<file path="src/rtl/mul32_pkg.sv">
// Shared types and constants for the mul32 sequencer and its shift-add core.
package mul32_pkg;

  localparam int MUL32_OP_W   = 32;
  localparam int MUL32_PROD_W = 64;
  localparam int MUL32_LAT    = 35;
  localparam int MUL32_STEPS  = 32;

  typedef enum logic [1:0] {
    IDLE  = 2'd0,
    START = 2'd1,
    WAIT  = 2'd2,
    DONE  = 2'd3
  } mul32_seq_state_t;

endpackage

</file>
<file path="src/rtl/mul32_sign_fix.sv">
// Combinational helpers: operand magnitudes, negate flag and 64-bit product negation.
module mul32_sign_fix
  import mul32_pkg::*;
(
  input  logic                    op_signed,
  input  logic [MUL32_OP_W-1:0]   a,
  input  logic [MUL32_OP_W-1:0]   b,
  input  logic [MUL32_PROD_W-1:0] raw_product,
  input  logic                    neg_sel,
  output logic [MUL32_OP_W-1:0]   mag_a,
  output logic [MUL32_OP_W-1:0]   mag_b,
  output logic                    neg,
  output logic [MUL32_PROD_W-1:0] fixed_product
);

  // 0x8000_0000 negates to itself, which is the correct unsigned magnitude.
  assign mag_a = (op_signed & a[MUL32_OP_W-1]) ? (~a + 32'd1) : a;
  assign mag_b = (op_signed & b[MUL32_OP_W-1]) ? (~b + 32'd1) : b;
  assign neg   = op_signed & (a[MUL32_OP_W-1] ^ b[MUL32_OP_W-1]);

  assign fixed_product = neg_sel ? (~raw_product + 64'd1) : raw_product;

endmodule

</file>
<file path="src/rtl/mul32_slow.sv">
// 32-step shift-add unsigned multiplier core with level-sensitive start and sticky finish.
module mul32_slow
  import mul32_pkg::*;
(
  input  logic                    clk,
  input  logic                    rst,
  input  logic                    start,
  input  logic [MUL32_OP_W-1:0]   multiplicand,
  input  logic [MUL32_OP_W-1:0]   multiplier,
  output logic [MUL32_PROD_W-1:0] product,
  output logic                    finish
);

  logic                    running;
  logic [5:0]              cnt;
  logic [MUL32_PROD_W-1:0] acc;
  logic [MUL32_OP_W:0]     sum;

  // Upper half accumulates; lower half holds the remaining multiplier bits.
  always_comb begin
    sum = {1'b0, acc[MUL32_PROD_W-1:MUL32_OP_W]}
        + (acc[0] ? {1'b0, multiplicand} : {(MUL32_OP_W+1){1'b0}});
  end

  // One extra cycle after the last step raises finish, giving 33 edges from start.
  always_ff @(posedge clk or posedge rst) begin
    if (rst) begin
      running <= 1'b0;
      cnt     <= 6'd0;
      acc     <= '0;
      finish  <= 1'b0;
    end else if (!running) begin
      if (start) begin
        running <= 1'b1;
        cnt     <= 6'd0;
        acc     <= {{MUL32_OP_W{1'b0}}, multiplier};
        finish  <= 1'b0;
      end
    end else if (cnt == 6'(MUL32_STEPS)) begin
      running <= 1'b0;
      finish  <= 1'b1;
    end else begin
      acc <= {sum, acc[MUL32_OP_W-1:1]};
      cnt <= cnt + 6'd1;
    end
  end

  assign product = acc;

endmodule

</file>
<file path="src/rtl/mul32_seq.sv">
// Issue/retire sequencer around mul32_slow with valid/ready on both sides.
// Signed operand support is compiled in only when MUL32_SEQ_SIGNED_EN is defined.
module mul32_seq
  import mul32_pkg::*;
#(
  parameter int TAG_W = 4
)
(
  input  logic                    clk,
  input  logic                    rst,
  input  logic                    in_valid,
  output logic                    in_ready,
  input  logic [MUL32_OP_W-1:0]   in_a,
  input  logic [MUL32_OP_W-1:0]   in_b,
  input  logic                    in_signed,
  input  logic [TAG_W-1:0]        in_tag,
  output logic                    out_valid,
  input  logic                    out_ready,
  output logic [MUL32_PROD_W-1:0] out_product,
  output logic [TAG_W-1:0]        out_tag,
  output logic                    busy
);

  // Handshake: a transfer happens on a rising edge where valid and ready are both high;
  // valid, once raised, holds its payload stable until that edge.
  mul32_seq_state_t state, state_next;

  logic                    accept;
  logic                    core_start;
  logic                    core_finish;
  logic [MUL32_PROD_W-1:0] core_product;
  logic [MUL32_PROD_W-1:0] prod_fixed;
  logic [MUL32_OP_W-1:0]   mag_a_d, mag_b_d;
  logic [MUL32_OP_W-1:0]   mag_a_q, mag_b_q;
  logic                    neg_d, neg_q;
  logic [TAG_W-1:0]        tag_q;

  always_ff @(posedge clk or posedge rst) begin
    if (rst) state <= IDLE;
    else     state <= state_next;
  end

  always_comb begin
    state_next = state;
    in_ready   = 1'b0;
    out_valid  = 1'b0;
    core_start = 1'b0;
    busy       = 1'b1;
    case (state)
      IDLE: begin
        in_ready = 1'b1;
        busy     = 1'b0;
        if (in_valid) state_next = START;
      end
      START: begin
        core_start = 1'b1;
        state_next = WAIT;
      end
      WAIT: begin
        if (core_finish) state_next = DONE;
      end
      DONE: begin
        out_valid = 1'b1;
        if (out_ready) state_next = IDLE;
      end
      default: state_next = IDLE;
    endcase
  end

  assign accept = in_valid && in_ready;

`ifdef MUL32_SEQ_SIGNED_EN
  mul32_sign_fix u_sign_fix (
    .op_signed     (in_signed),
    .a             (in_a),
    .b             (in_b),
    .raw_product   (core_product),
    .neg_sel       (neg_q),
    .mag_a         (mag_a_d),
    .mag_b         (mag_b_d),
    .neg           (neg_d),
    .fixed_product (prod_fixed)
  );
`else
  logic unused_sign;
  assign mag_a_d     = in_a;
  assign mag_b_d     = in_b;
  assign neg_d       = 1'b0;
  assign prod_fixed  = core_product;
  assign unused_sign = in_signed ^ neg_q;
`endif

  // Operand registers feed the core directly and stay frozen until the next accept.
  always_ff @(posedge clk or posedge rst) begin
    if (rst) begin
      mag_a_q     <= '0;
      mag_b_q     <= '0;
      neg_q       <= 1'b0;
      tag_q       <= '0;
      out_product <= '0;
      out_tag     <= '0;
    end else begin
      if (accept) begin
        mag_a_q <= mag_a_d;
        mag_b_q <= mag_b_d;
        neg_q   <= neg_d;
        tag_q   <= in_tag;
      end
      if (state == WAIT && core_finish) begin
        out_product <= prod_fixed;
        out_tag     <= tag_q;
      end
    end
  end

  mul32_slow u_core (
    .clk          (clk),
    .rst          (rst),
    .start        (core_start),
    .multiplicand (mag_a_q),
    .multiplier   (mag_b_q),
    .product      (core_product),
    .finish       (core_finish)
  );

endmodule

</file>
<file path="config.mk">
export PLATFORM = ihp-sg13g2
export DESIGN_NAME = mul32_seq
export DESIGN_NICKNAME = d
export VERILOG_FILES = /design/src/rtl/mul32_pkg.sv /design/src/rtl/mul32_sign_fix.sv /design/src/rtl/mul32_slow.sv /design/src/rtl/mul32_seq.sv
export SDC_FILE = /design/constraint.sdc
export NUM_CORES = 1
export LEC_CHECK = 0
export ABC_AREA = 1
export ABC_CLOCK_PERIOD_IN_PS = 4050
export BUFFER_PORTS_ARGS = -buffer_cell sg13g2_buf_4
export CORE_MARGIN = 30
export CORE_UTILIZATION = 45
export CTS_BUF_LIST = sg13g2_buf_4
export CTS_CLUSTER_SIZE = 7
export DETAILED_ROUTE_END_ITERATION = 6
export PLACE_DENSITY = 0.66
export SYNTH_ARGS = -nofsm -noshare
export SYNTH_HDL_FRONTEND = slang
export SYNTH_HIERARCHICAL = 1
export SYNTH_SLANG_ARGS = --single-unit
</file>
<file path="constraint.sdc">
create_clock -name clk -period 4.05 [get_ports clk]
set_input_delay 0.405 -clock clk [delete_from_list [all_inputs] [get_ports clk]]
set_output_delay 0.405 -clock clk [all_outputs]
set_load 0.01 [all_outputs]
</file>
; Word-level counts from Yosys, hierarchy flattened
; Cells that the tools add are included.
[totals]
ff_bits = 210
in_bits = 73
output_inout_bits = 71
wordCells = 49
[classes]
add_sub_neg = 2
n_eq_ne = 9
n_mux = 21
n_reduce_logical = 7
[op_table]
columns = operator, n
row1 = two-way mux 64 bit, 3
row2 = adder 32 x 33 -> 33 bit, 1
row3 = two-way mux 32 bit, 1
row4 = two-way mux 6 bit, 3
row5 = two-way mux 1 bit, 10
row6 = "!= test 2 bit, second input constant", 4
row7 = one-hot mux 2 bit (4 select lines), 1
row8 = "adder 6 x 1 -> 6 bit, second input constant", 1
row9 = "== test 6 bit, second input constant", 1
row10 = two-way mux 2 bit, 3
row11 = "== test 2 bit, second input constant", 2
row12 = AND reduction 2 bit, 2
row13 = AND reduction 3 bit, 1
row14 = "== test 2 x 1 -> 1 bit, second input constant", 1
row15 = logical AND 1 bit, 2
row16 = logical NOT 2 bit, 1
row17 = "!= test 2 x 1 -> 1 bit, second input constant", 1
row18 = nonzero test 2 bit, 1

; Longest topological paths before layout
; Gate-level depths: netlist of the first run.
[logic_depth]
ltp_word = 4
ltp_mapped = 37
mapped_depth_nobuf = 36

; Hierarchy
; Netlist of the first run, hierarchy kept.
[modules_own_cells]
columns = module, n_inst, cells_each, area_each_um2, seq_area_each_um2
row1 = mul32_seq, 1, 610, 10726.7, 6760.5
row2 = mul32_slow, 1, 635, 8294.5, 3527.2

; Least setup slack after synthesis of the first run
; No wires, ideal clock.
[synth_path]
kind = register to register
start = register u_core.acc[0], in the netlist u_core/product[0]
end = register u_core.acc[62], in the netlist u_core/product[62]
setup_time_ns = 0.119
arrival_ns = 2.238
t_required_ns = 3.931
setup_slack_ns = 1.693
path_stages_with_launch = 37
path_buffers = 2
synth_period_minus_slack_ns = 2.357
path_cell_list = dfrbpq_1 > buf_16 > inv_8 > buf_16 > o21ai_1 > nor2b_2 > nand3_1 > nand2_2 > nand3_1 > nand2_2 > nand3_1 > nand2_2 > nand2_2 > nand2_2 > nand2_2 > nand2_2 > nand2_2 > nand2_2 > nand2_2 > nand2_2 > nand2_2 > nand2_2 > nand2_2 > nand2_2 > nand2_2 > nand2_2 > nand2_2 > nand2_2 > nand3_1 > nand2_2 > nand2_2 > nand2_2 > nand3_1 > nand2_1 > nand2_1 > nand3_1 > nand2_1
[synth_between]
elab_chain_len = 4
[synth_rtl]
columns = element, line_no
row1 = start: declaration, mul32_slow.sv:16  ; logic [MUL32_PROD_W-1:0] acc;
row2 = start signal: assignment, mul32_slow.sv:36  ; acc <= {{MUL32_OP_W{1'b0}}, multiplier};
row3 = start signal: assignment, mul32_slow.sv:43  ; acc <= {sum, acc[MUL32_OP_W-1:1]};
row4 = two-way mux 32 bit, mul32_slow.sv:22  ; + (acc[0] ? {1'b0, multiplicand} : {(MUL32_OP_W+1){1'b0}});
row5 = adder 32 x 33 -> 33 bit, mul32_slow.sv:22
row6 = two-way mux 64 bit, mul32_slow.sv:39  ; end else if (cnt == 6'(MUL32_STEPS)) begin
row7 = two-way mux 64 bit, mul32_slow.sv:32  ; end else if (!running) begin
; Every way passes these cells. The select of a mux whose other input is x is not followed.
; A chain may end at the register's enable or synchronous reset.

; Worst setup path after layout of the first run
[layout_path]
start = register u_core.acc[0], in the netlist u_core/product[0]
end = register u_core.acc[63], in the netlist u_core/product[63]
; Same word-level chain as after synthesis.

==> flow_summary_export.csv, run 1 <==
group,metric,value,unit
pwr,power_density,381,mW/mm²
critical_path,startpoint_type,"flip-flop",
critical_path,slowest_delay,0.29,ns
critical_path,r2r_start,"u_core/product[0]$_DFFE_PP0P_",
pwr,leakagePower,1350,nW
critical_path,crit_top_cell,"nand2_2",
detailed_routing,wire_per_inst,25.4,µm
sta,fin_crit,3.04,ns
synthesis,ys_warn_count,4,
critical_path,setup.worst_path.start,"u_core/product[0]$_DFFE_PP0P_",
sta,max_slew_margin,87.4,%
clocking,clock_sinks,210,
critical_path,end_kind,"flip-flop",
cells_and_area,nFillCells,2466,
synthesis,synth-simple-area-share,28.4,%
synthesis,synth_comb_area_leader,"simple AND/OR/NAND/NOR gates",
synthesis,synth_compound_area_share,8.83,%
clocking,root_buffer,"buf_4",
sta,rsz0062_at_grt,"false",
detailed_routing,dr.pass1.iters,4,
die,dieArea,0.0705,mm²
pwr,peakVddDrop,8.11,mV
detailed_routing,num_vias,8594,
synthesis,synthesis.nets,1318,
die,start_util,45.5,%
critical_path,cp-endpoint,"u_core/product[63]$_DFFE_PP0P_",
critical_path,r2r-end,"u_core/product[63]$_DFFE_PP0P_",
clocking,insertion_delay,0.38,ns
sta,worst_slew_pin_slew,0.317,ns
global_route,grt_pass1_vias,8867,
die,fp.dieW,266,µm
cells_and_area,area_delta_synth_final,15.3,%
min_path,hp-class,"primary input to flip-flop",
sta,tns,0,ns
clocking,clk_pin_slew_worst_paths,0.05,ns
synthesis,avgSynthCellArea,15.3,µm²
critical_path,ff2ff_setup_slack,1.01,ns
sta,drv_fanout,0,
global_route,grt_antenna_before_repair,0,
placement,dp_slack,1.07,ns
run_status,status,"completed",
critical_path,required,4.30,ns
flow_run,cap_violations,0,
clocking,clockBufferDepth,3,
global_route,grt_max_degree,9,
placement,portBuffers,142,
cells_and_area,layout_common_cells,"nand2_1, dfrbpq_1, buf_4",
synthesis,yosysSeqAreaShare,54.1,%
critical_path,critPathArrivalTime,3.29,ns
die,taps,0,
synthesis,synthesis.area,0.0190,mm²
cells_and_area,mostFrequentLayoutCell,"nand2_1",
global_route,overflow,0,
critical_path,critPathKind,"flip-flop to flip-flop",
critical_path,r2r_cells,37,
synthesis,synth.mux.area_fraction,0,%
clocking,ctsResizeCount,0,
critical_path,critPathMaxFanout,8,
die,die_height,266,µm
placement,detailed_place_hpwl,30.5,mm
sta,hold_viol,0,
sta,finalSetupViolCount,0,
clocking,cts-buffers-inserted,46,
global_route,grt_pass1_wl,58.8,mm
sta,skew,0.0180,ns
die,core,0.0418,mm²
die,floorplan.rows,54,
detailed_routing,routed_via_density,5.71,
detailed_routing,ant_nets,0,
sta,fmax,0.329,GHz
synthesis,netlist_instances,1245,
detailed_routing,drt-total-wl,38.2,mm
clocking,cts_max_level,3,
sta,slew_violations,0,
sta,setup_slack,1.01,ns
cells_and_area,layout-drive-gt1-share,16.8,%
clocking,postCtsSetupBuffers,0,
detailed_routing,drc,0,
synthesis,yosysUniqueCellTypes,25,
cells_and_area,diodes,0,
detailed_routing,dr.first_iter.drc_count,370,
cells_and_area,nets,1562,
die,io_pins,144,
synthesis,ys_ff_latch,210,
clocking,cts_tree,"built",
clocking,cts_hold_buffers,0,
sta,finalCritPeriodShare,75.0,%
synthesis,synth-xor-area-share,0.382,%
global_route,grt_util_all_layers,7.11,%
critical_path,critPathSlowestCell,"dfrbpq_1",
placement,globalplace.congestion,0.502,
## metrics by stage
stage / area [µm²] / hold slack [ns] / std cells / power (mW) / utilization, %
after global placement: 21100 / 0.277 / 1441 / 7.36 / 50.5
after CTS: 21900 / 0.170 / 1505 / 8.40 / 52.4
after global routing: 21900 / 0.150 / 1505 / 8.91 / 52.4
final: 21900 / 0.192 / 1505 / 8.35 / 52.4
after floorplan: 19000 / 0.265 / 1245 / 6.55 / -
after detailed placement: 21100 / 0.279 / 1441 / 7.44 / 50.5
## worst min path at each step
stage,from,to,cells past startpoint
2_1_floorplan,mag_a_q[11]$_DFFE_PP0P_,mag_a_q[11]$_DFFE_PP0P_,2
3_5_place_dp,mag_b_q[16]$_DFFE_PP0P_,mag_b_q[16]$_DFFE_PP0P_,2
3_3_place_gp,mag_a_q[5]$_DFFE_PP0P_,mag_a_q[5]$_DFFE_PP0P_,2
4_1_cts,in_a[24],mag_a_q[24]$_DFFE_PP0P_,3
5_1_grt,in_a[17],mag_a_q[17]$_DFFE_PP0P_,3
6_report,in_a[24],mag_a_q[24]$_DFFE_PP0P_,3
## critical path: cells and delay by family, from the launching register on
family	cells	cell delay [ns]
AND/OR/NAND/NOR	33	2.05
buffers and inverters	3	0.41
flip-flops	1	0.29
AO/OA/AOI/OAI	1	0.17
## per-layer routing
| metal | wire, µm | up-vias | track usage [%] | share of wire [%] |
|---|---|---|---|---|
| Metal4 | 664 | 0 | 0.0185 | 1.7 |
| Metal3 | 16200 | 120 | 11.1 | 43 |
| Metal1 | - | 4703 | - | - |
| Metal5 | 0 | - | 0 | 0 |
| Metal2 | 21300 | 3771 | 18.1 | 56 |
## power breakdown
group          internal (mW)  switching [mW]  total (mW)
Clock                  0.458           0.499       0.958
Sequential              4.16           0.389        4.55
Combinational           1.14            1.70        2.84
Total                   5.76            2.59        8.35
## Yosys cell counts (all sizes together)
| library cell | count | area, µm² |
|---|---|---|
| inv | 129 | 715 |
| nand2 | 354 | 2770 |
| xnor2 | 5 | 72.6 |
| nand2b | 9 | 81.6 |
| a22oi | 26 | 282 |
| buf | 73 | 873 |
| nor2b | 10 | 98.0 |
| a21oi | 61 | 553 |
| nor4 | 1 | 10.9 |
| nand3b | 5 | 63.5 |
| nand3 | 170 | 1540 |
| nor3 | 24 | 218 |
| dfrbpq | 210 | 10300 |
| o21ai | 93 | 844 |
| and3 | 11 | 140 |
| and2 | 4 | 36.3 |
| nor2 | 60 | 439 |
## kinds of logic (layout without fill, tap and decap cells)
logic type      count (synthesis)  after routing
simple gates                  648            648
buf+inv                       202            462
flops                         210            210
xor+xnor                        5              5
compound gates                180            180
## state kept, by name, indices dropped and copies added, names as in the netlist
name	flops
out_tag	4
u_core/cnt	6
u_core/running	1
state	2
u_core/finish	1
mag_a_q	32
tag_q	4
out_product	64
mag_b_q	32
u_core/product	64
## final cells by class
cell class,count,area [µm²],area share [%]
flip-flops and latches,210,10300,46.9
multi-input cells,833,7150,32.6
repair buffers,269,2980,13.6
inverters,129,715,3.26
clock buffers,49,711,3.24
clock inverters,15,92.5,0.422
Power figures use the tool's default switching activity.
==> run 2: changes to the inputs <==
--- a/config.mk
+++ b/config.mk
@@ -6,7 +6,7 @@
 export NUM_CORES = 1
 export LEC_CHECK = 0
 export ABC_AREA = 1
-export ABC_CLOCK_PERIOD_IN_PS = 4050
+export ABC_CLOCK_PERIOD_IN_PS = 2870
 export BUFFER_PORTS_ARGS = -buffer_cell sg13g2_buf_4
 export CORE_MARGIN = 30
 export CORE_UTILIZATION = 45
==> constraint.sdc (replaced) <==
create_clock -name clk -period 2.87 [get_ports clk]
set_input_delay 0.287 -clock clk [delete_from_list [all_inputs] [get_ports clk]]
set_output_delay 0.287 -clock clk [all_outputs]
set_load 0.01 [all_outputs]
==> run 2 against run 1 <==
Routed wire length down 0.25%. Sequential share of layout area fell by 0.19 points. Design area rose by 0.42%. Die area is the same. Sequential cell count unchanged. Core utilization is 0.22 points higher. Clock power up 40%. Fmax grew 16%. Highest routed layer unchanged.
==> flow_summary_export.csv, run 2 (synthesis results as in run 1) <==
group,metric,value,unit
die,fp.dieW,266,µm
global_route,grt_antenna_before_repair,0,
global_route,grt_pass1_vias,9001,
critical_path,setup.worst_path.start,"u_core/product[0]$_DFFE_PP0P_",
cells_and_area,instances_no_fill,1517,
sta,fmax,0.382,GHz
detailed_routing,routed_via_density,5.79,
clocking,insertion_delay,0.38,ns
die,core,0.0418,mm²
critical_path,critPathSlowestCell,"dfrbpq_2",
critical_path,crit_top_cell,"nand2_2",
detailed_routing,wire_per_inst,25.1,µm
min_path,hp-class,"primary input to flip-flop",
clocking,cts-buffers-inserted,45,
sta,setup_slack,0.252,ns
cells_and_area,multiInputGateArea,0.00715,mm²
detailed_routing,num_vias,8787,
cells_and_area,layout-drive-gt1-share,16.9,%
placement,dp_cells,1451,
sta,finalCritPeriodShare,91.2,%
die,io_pins,144,
global_route,grt_max_degree,9,
critical_path,startpoint_type,"flip-flop",
critical_path,critPathArrivalTime,2.87,ns
cells_and_area,diodes,0,
die,floorplan.rows,54,
cells_and_area,nets,1573,
sta,hold_viol,0,
clocking,clk_pin_slew_worst_paths,0.05,ns
sta,worst_slew_pin_slew,0.453,ns
placement,globalplace.congestion,0.503,
cells_and_area,nFillCells,2475,
pwr,leakagePower,1340,nW
critical_path,r2r_start,"u_core/product[0]$_DFFE_PP0P_",
clocking,cts_tree,"built",
global_route,grt_pass1_wl,58.9,mm
flow_run,cap_violations,0,
cells_and_area,area_delta_synth_final,15.8,%
cells_and_area,seq_area,0.0103,mm²
detailed_routing,drt-total-wl,38.1,mm
critical_path,r2r_cells,34,
critical_path,slowest_delay,0.26,ns
critical_path,path_buf_inv,0,
die,die_height,266,µm
critical_path,critPathKind,"flip-flop to flip-flop",
clocking,clock_sinks,210,
sta,slew_violations,0,
cells_and_area,mostFrequentLayoutCell,"nand2_1",
sta,fin_crit,2.62,ns
placement,portBuffers,142,
global_route,overflow,0,
placement,dp_slack,0.188,ns
run_status,status,"completed",
die,start_util,45.5,%
placement,detailed_place_hpwl,30.5,mm
critical_path,cp.depth,34,
sta,skew,0.0136,ns
global_route,grt_util_all_layers,7.13,%
sta,finalSetupViolCount,0,
pwr,power_density,533,mW/mm²
detailed_routing,dr.pass1.iters,4,
die,taps,0,
pwr,peakVddDrop,8.30,mV
clocking,clockBufferDepth,3,
critical_path,r2r-end,"u_core/product[63]$_DFFE_PP0P_",
critical_path,critPathMaxFanout,7,
sta,drv_fanout,0,
die,dieArea,0.0705,mm²
sta,tns,0,ns
detailed_routing,drc,0,
critical_path,end_kind,"flip-flop",
detailed_routing,dr.first_iter.drc_count,360,
clocking,root_buffer,"buf_4",
clocking,cts_max_level,3,
cells_and_area,layout_common_cells,"nand2_1, dfrbpq_1, buf_4",
critical_path,required,3.12,ns
detailed_routing,ant_nets,0,
sta,max_slew_margin,81.9,%
critical_path,cp-endpoint,"u_core/product[63]$_DFFE_PP0P_",
critical_path,ff2ff_setup_slack,0.25,ns
critical_path,worst_path_dominant_cell_family,"simple AND/OR/NAND/NOR gates",
[run 2: cell types whose count changed in the layout (fill, tap and decap cells not counted)]
cell	previous run	this run
buf_2	0	2
buf_1	127	137
dfrbpq_2	0	1
dfrbpq_1	210	209
[run 2: layout make-up]
class,instances,share of cell area (%)
clock buffers,49,3.23
clock inverters,15,0.420
inverters,129,3.25
multi-input cells,833,32.4
flip-flops and latches,210,46.7
repair buffers,281,14.0
[run 2: worst min path at each step]
| stage | from | to | slack (ns) | depth (start not counted) |
|---|---|---|---|---|
| 2_1_floorplan | mag_a_q[11]$_DFFE_PP0P_ | mag_a_q[11]$_DFFE_PP0P_ | 0.26 | 2 |
| 3_3_place_gp | mag_b_q[4]$_DFFE_PP0P_ | mag_b_q[4]$_DFFE_PP0P_ | 0.28 | 2 |
| 3_5_place_dp | mag_b_q[4]$_DFFE_PP0P_ | mag_b_q[4]$_DFFE_PP0P_ | 0.28 | 2 |
| 4_1_cts | in_b[30] | mag_b_q[30]$_DFFE_PP0P_ | 0.06 | 3 |
| 5_1_grt | in_a[23] | mag_a_q[23]$_DFFE_PP0P_ | 0.03 | 3 |
| 6_report | in_a[23] | mag_a_q[23]$_DFFE_PP0P_ | 0.08 | 3 |
[run 2: worst register-to-register path: cells and delay by family, from the launching register on]
family           cells  stage delay [ns]
AND/OR/NAND/NOR     33             2.05
AO/OA/AOI/OAI        1             0.19
flip-flops           1             0.26
[run 2: timing repair]
action,CTS,global route
gates resized for setup,0,1
hold endpoints to repair,0,0
hold buffers,0,0
setup endpoints to repair,0,4
setup buffers,0,2
[run 2: metrics by stage]
stage,utilization [%],instance area [µm²],power [mW],hold WS (ns)
CTS,52.6,22000,11.8,0.0596
detailed placement,50.7,21200,10.5,0.279
floorplan,-,19000,9.25,0.265
global placement,50.7,21200,10.4,0.277
finish,52.7,22000,11.7,0.0787
global route,52.7,22000,12.6,0.0340
[run 2: metal layers]
metal | routed length (µm) | GRT usage, % | share of wire, % | vias up
Metal5 | 0 | 0 | 0 | -
Metal4 | 746 | 0 | 2.0 | 0
Metal3 | 16500 | 11.4 | 43 | 146
Metal2 | 20800 | 17.8 | 55 | 3900
Metal1 | - | - | - | 4741
[run 2: power by group]
group | internal [mW] | switching [mW] | total, mW
registers | 5.87 | 0.538 | 6.40
clock network | 0.646 | 0.696 | 1.34
logic | 1.61 | 2.39 | 4.00
==> run 3: changes to the inputs <==
--- a/config.mk
+++ b/config.mk
@@ -13,7 +13,8 @@
 export CTS_BUF_LIST = sg13g2_buf_4
 export CTS_CLUSTER_SIZE = 7
 export DETAILED_ROUTE_END_ITERATION = 6
-export PLACE_DENSITY = 0.66
+export GPL_TIMING_DRIVEN = 0
+export PLACE_DENSITY = 0.7
 export SYNTH_ARGS = -nofsm -noshare
 export SYNTH_HDL_FRONTEND = slang
 export SYNTH_HIERARCHICAL = 1
==> run 3 against run 2 <==
Clock power grew 4%. Hold slack lost 0.0056 ns. Largest power group unchanged. Critical path depth is 2 higher. Worst setup slack lost 0.058 ns. Register-to-register slack worse by 0.06 ns. Core utilization up 1.8 points.
==> flow_summary_export.csv, run 3 (synthesis results as in run 1) <==
group,metric,value,unit
flow_run,cap_violations,0,
critical_path,critPathKind,"flip-flop to flip-flop",
pwr,leakagePower,1320,nW
pwr,comb_power_share,36.8,%
detailed_routing,routed_via_density,5.87,
sta,slew_violations,0,
global_route,grt_util_all_layers,7.99,%
clocking,cts-buffers-inserted,44,
pwr,power_density,541,mW/mm²
sta,fin_crit,2.68,ns
pwr,p_int,8.41,mW
pwr,peakVddDrop,15.9,mV
detailed_routing,metal3_length,19.3,mm
sta,max_slew_margin,87.6,%
cells_and_area,layout_common_cells,"nand2_1, dfrbpq_1, buf_4",
placement,detailed_place_hpwl,34.1,mm
detailed_routing,ant_nets,0,
clocking,clock_sinks,210,
sta,finalCritPeriodShare,93.3,%
global_route,grt_max_degree,11,
pwr,seq_power_share,52.0,%
critical_path,r2r_start,"u_core/product[0]$_DFFE_PP0P_",
cells_and_area,nets,1623,
detailed_routing,drt-total-wl,43.4,mm
clocking,clockBufferDepth,3,
pwr,finalPower,12.3,mW
global_route,overflow,0,
die,io_pins,144,
cells_and_area,area_delta_synth_final,19.8,%
global_route,grt_antenna_before_repair,0,
detailed_routing,wl_metal4,1.44,mm
die,floorplan.rows,54,
cells_and_area,instances_no_fill,1576,
detailed_routing,num_vias,9258,
critical_path,critPathMaxFanout,8,
placement,dp_cells,1487,
global_route,grt_pass1_wl,64.4,mm
clocking,root_buffer,"buf_4",
clocking,cts_tree,"built",
cells_and_area,diodes,0,
detailed_routing,top_layer,"Metal4",
sta,drv_fanout,0,
pwr,switchingPower,3.91,mW
die,die_height,266,µm
placement,placed_cell_area,0.0218,mm²
cells_and_area,mostFrequentLayoutCell,"nand2_1",
min_path,worstHoldStart,"in_a[11]",
critical_path,setup.worst_path.start,"u_core/product[0]$_DFFE_PP0P_",
clocking,clk_pin_slew_worst_paths,0.05,ns
critical_path,critPathArrivalTime,2.94,ns
clocking,insertion_delay,0.38,ns
run_status,status,"completed",
clocking,cts_max_level,3,
sta,worst_slew_pin_slew,0.311,ns
critical_path,critPathSlowestCell,"dfrbpq_2",
sta,finalSetupViolCount,0,
detailed_routing,wire_per_inst,27.5,µm
cells_and_area,layout-drive-gt1-share,19.3,%
min_path,hp-class,"primary input to flip-flop",
placement,portBuffers,141,
cells_and_area,stdcell_area,0.0228,mm²
critical_path,startpoint_type,"flip-flop",
detailed_routing,dr.first_iter.drc_count,452,
die,fp.dieW,266,µm
die,start_util,45.5,%
die,dieArea,0.0705,mm²
sta,tns,0,ns
die,taps,0,
sta,hold_viol,0,
sta,skew,0.0145,ns
critical_path,end_kind,"flip-flop",
die,core,0.0418,mm²
detailed_routing,dr.pass1.iters,5,
critical_path,required,3.13,ns
detailed_routing,metal2_length,22.6,mm
critical_path,crit_top_cell,"nand2_2",
pwr,sw_frac_of_total,31.8,%
global_route,grt_pass1_vias,9202,
pwr,p_clk_share,11.3,%
critical_path,slowest_delay,0.26,ns
placement,globalplace.congestion,0.506,
sta,fmax,0.374,GHz
detailed_routing,drc,0,
[run 3: worst paths after layout]
| path | slack (ns) | end | cells after the start |
|---|---|---|---|
| setup / recovery | 0.19 | u_core/product[62]$_DFFE_PP0P_ | 36 |
| hold / removal | 0.07 | mag_a_q[11]$_DFFE_PP0P_ | 3 |
| setup reg to reg | 0.19 | u_core/product[62]$_DFFE_PP0P_ | 36 |
| hold reg to reg | 0.29 | mag_a_q[7]$_DFFE_PP0P_ | 2 |
| max in group asynchronous | 1.66 | out_product[38]$_DFFE_PP0P_ | 6 |
| min in group asynchronous | 0.45 | u_core/cnt[2]$_DFFE_PP0P_ | 4 |
[run 3: area by class of cell]
| class | count | area [µm²] |
|---|---|---|
| Fill cell | 2392 | 19100 |
| Sequential cell | 210 | 10300 |
| Multi-Input combinational cell | 833 | 7150 |
| Timing Repair Buffer | 260 | 2940 |
| Buffer | 72 | 829 |
| Inverter | 129 | 717 |
| Clock buffer | 49 | 711 |
| Clock inverter | 23 | 140 |
[run 3: layer usage]
metal   track usage [%]  vias up
Metal1                -     4855
Metal2             19.4     4166
Metal3             13.1      237
Metal4           0.0618        0
Metal5                0        -
[run 3: power by group through the flow]
| stage | logic, mW | registers (mW) | clock network, mW |
|---|---|---|---|
| floorplan | 2.87 | 6.38 | 0 |
| global placement | 4.12 | 6.46 | 0 |
| detailed placement | 4.45 | 6.45 | 0 |
| CTS | 4.48 | 6.41 | 1.39 |
| global route | 5.08 | 6.51 | 1.52 |
| finish | 4.54 | 6.41 | 1.39 |
[run 3: what timing repair did]
item                       CTS  global route
gates resized for setup      1            10
setup buffers                1            16
hold buffers                 0             0
pin swaps                    1             5
setup endpoints to repair    2             8
hold endpoints to repair     0             0
[run 3: through the flow]
stage	utilization [%]	setup slack, ns	hold WS, ns
6_report	54.5	0.194	0.0730
5_1_grt	54.5	-0.0720	0.0255
4_1_cts	54.2	0.00468	0.0511
3_5_place_dp	52.1	-0.00756	0.278
3_3_place_gp	50.4	-0.975	0.276
2_1_floorplan	-	0.0193	0.265
[run 3: critical path: cells and delay by family, from the launching register on]
| kind | cells | cell delay, ns |
|---|---|---|
| buffers and inverters | 3 | 0.20 |
| and+or+nand+nor | 32 | 1.94 |
| DFF | 1 | 0.26 |
| AOI/OAI and AO/OA | 1 | 0.13 |
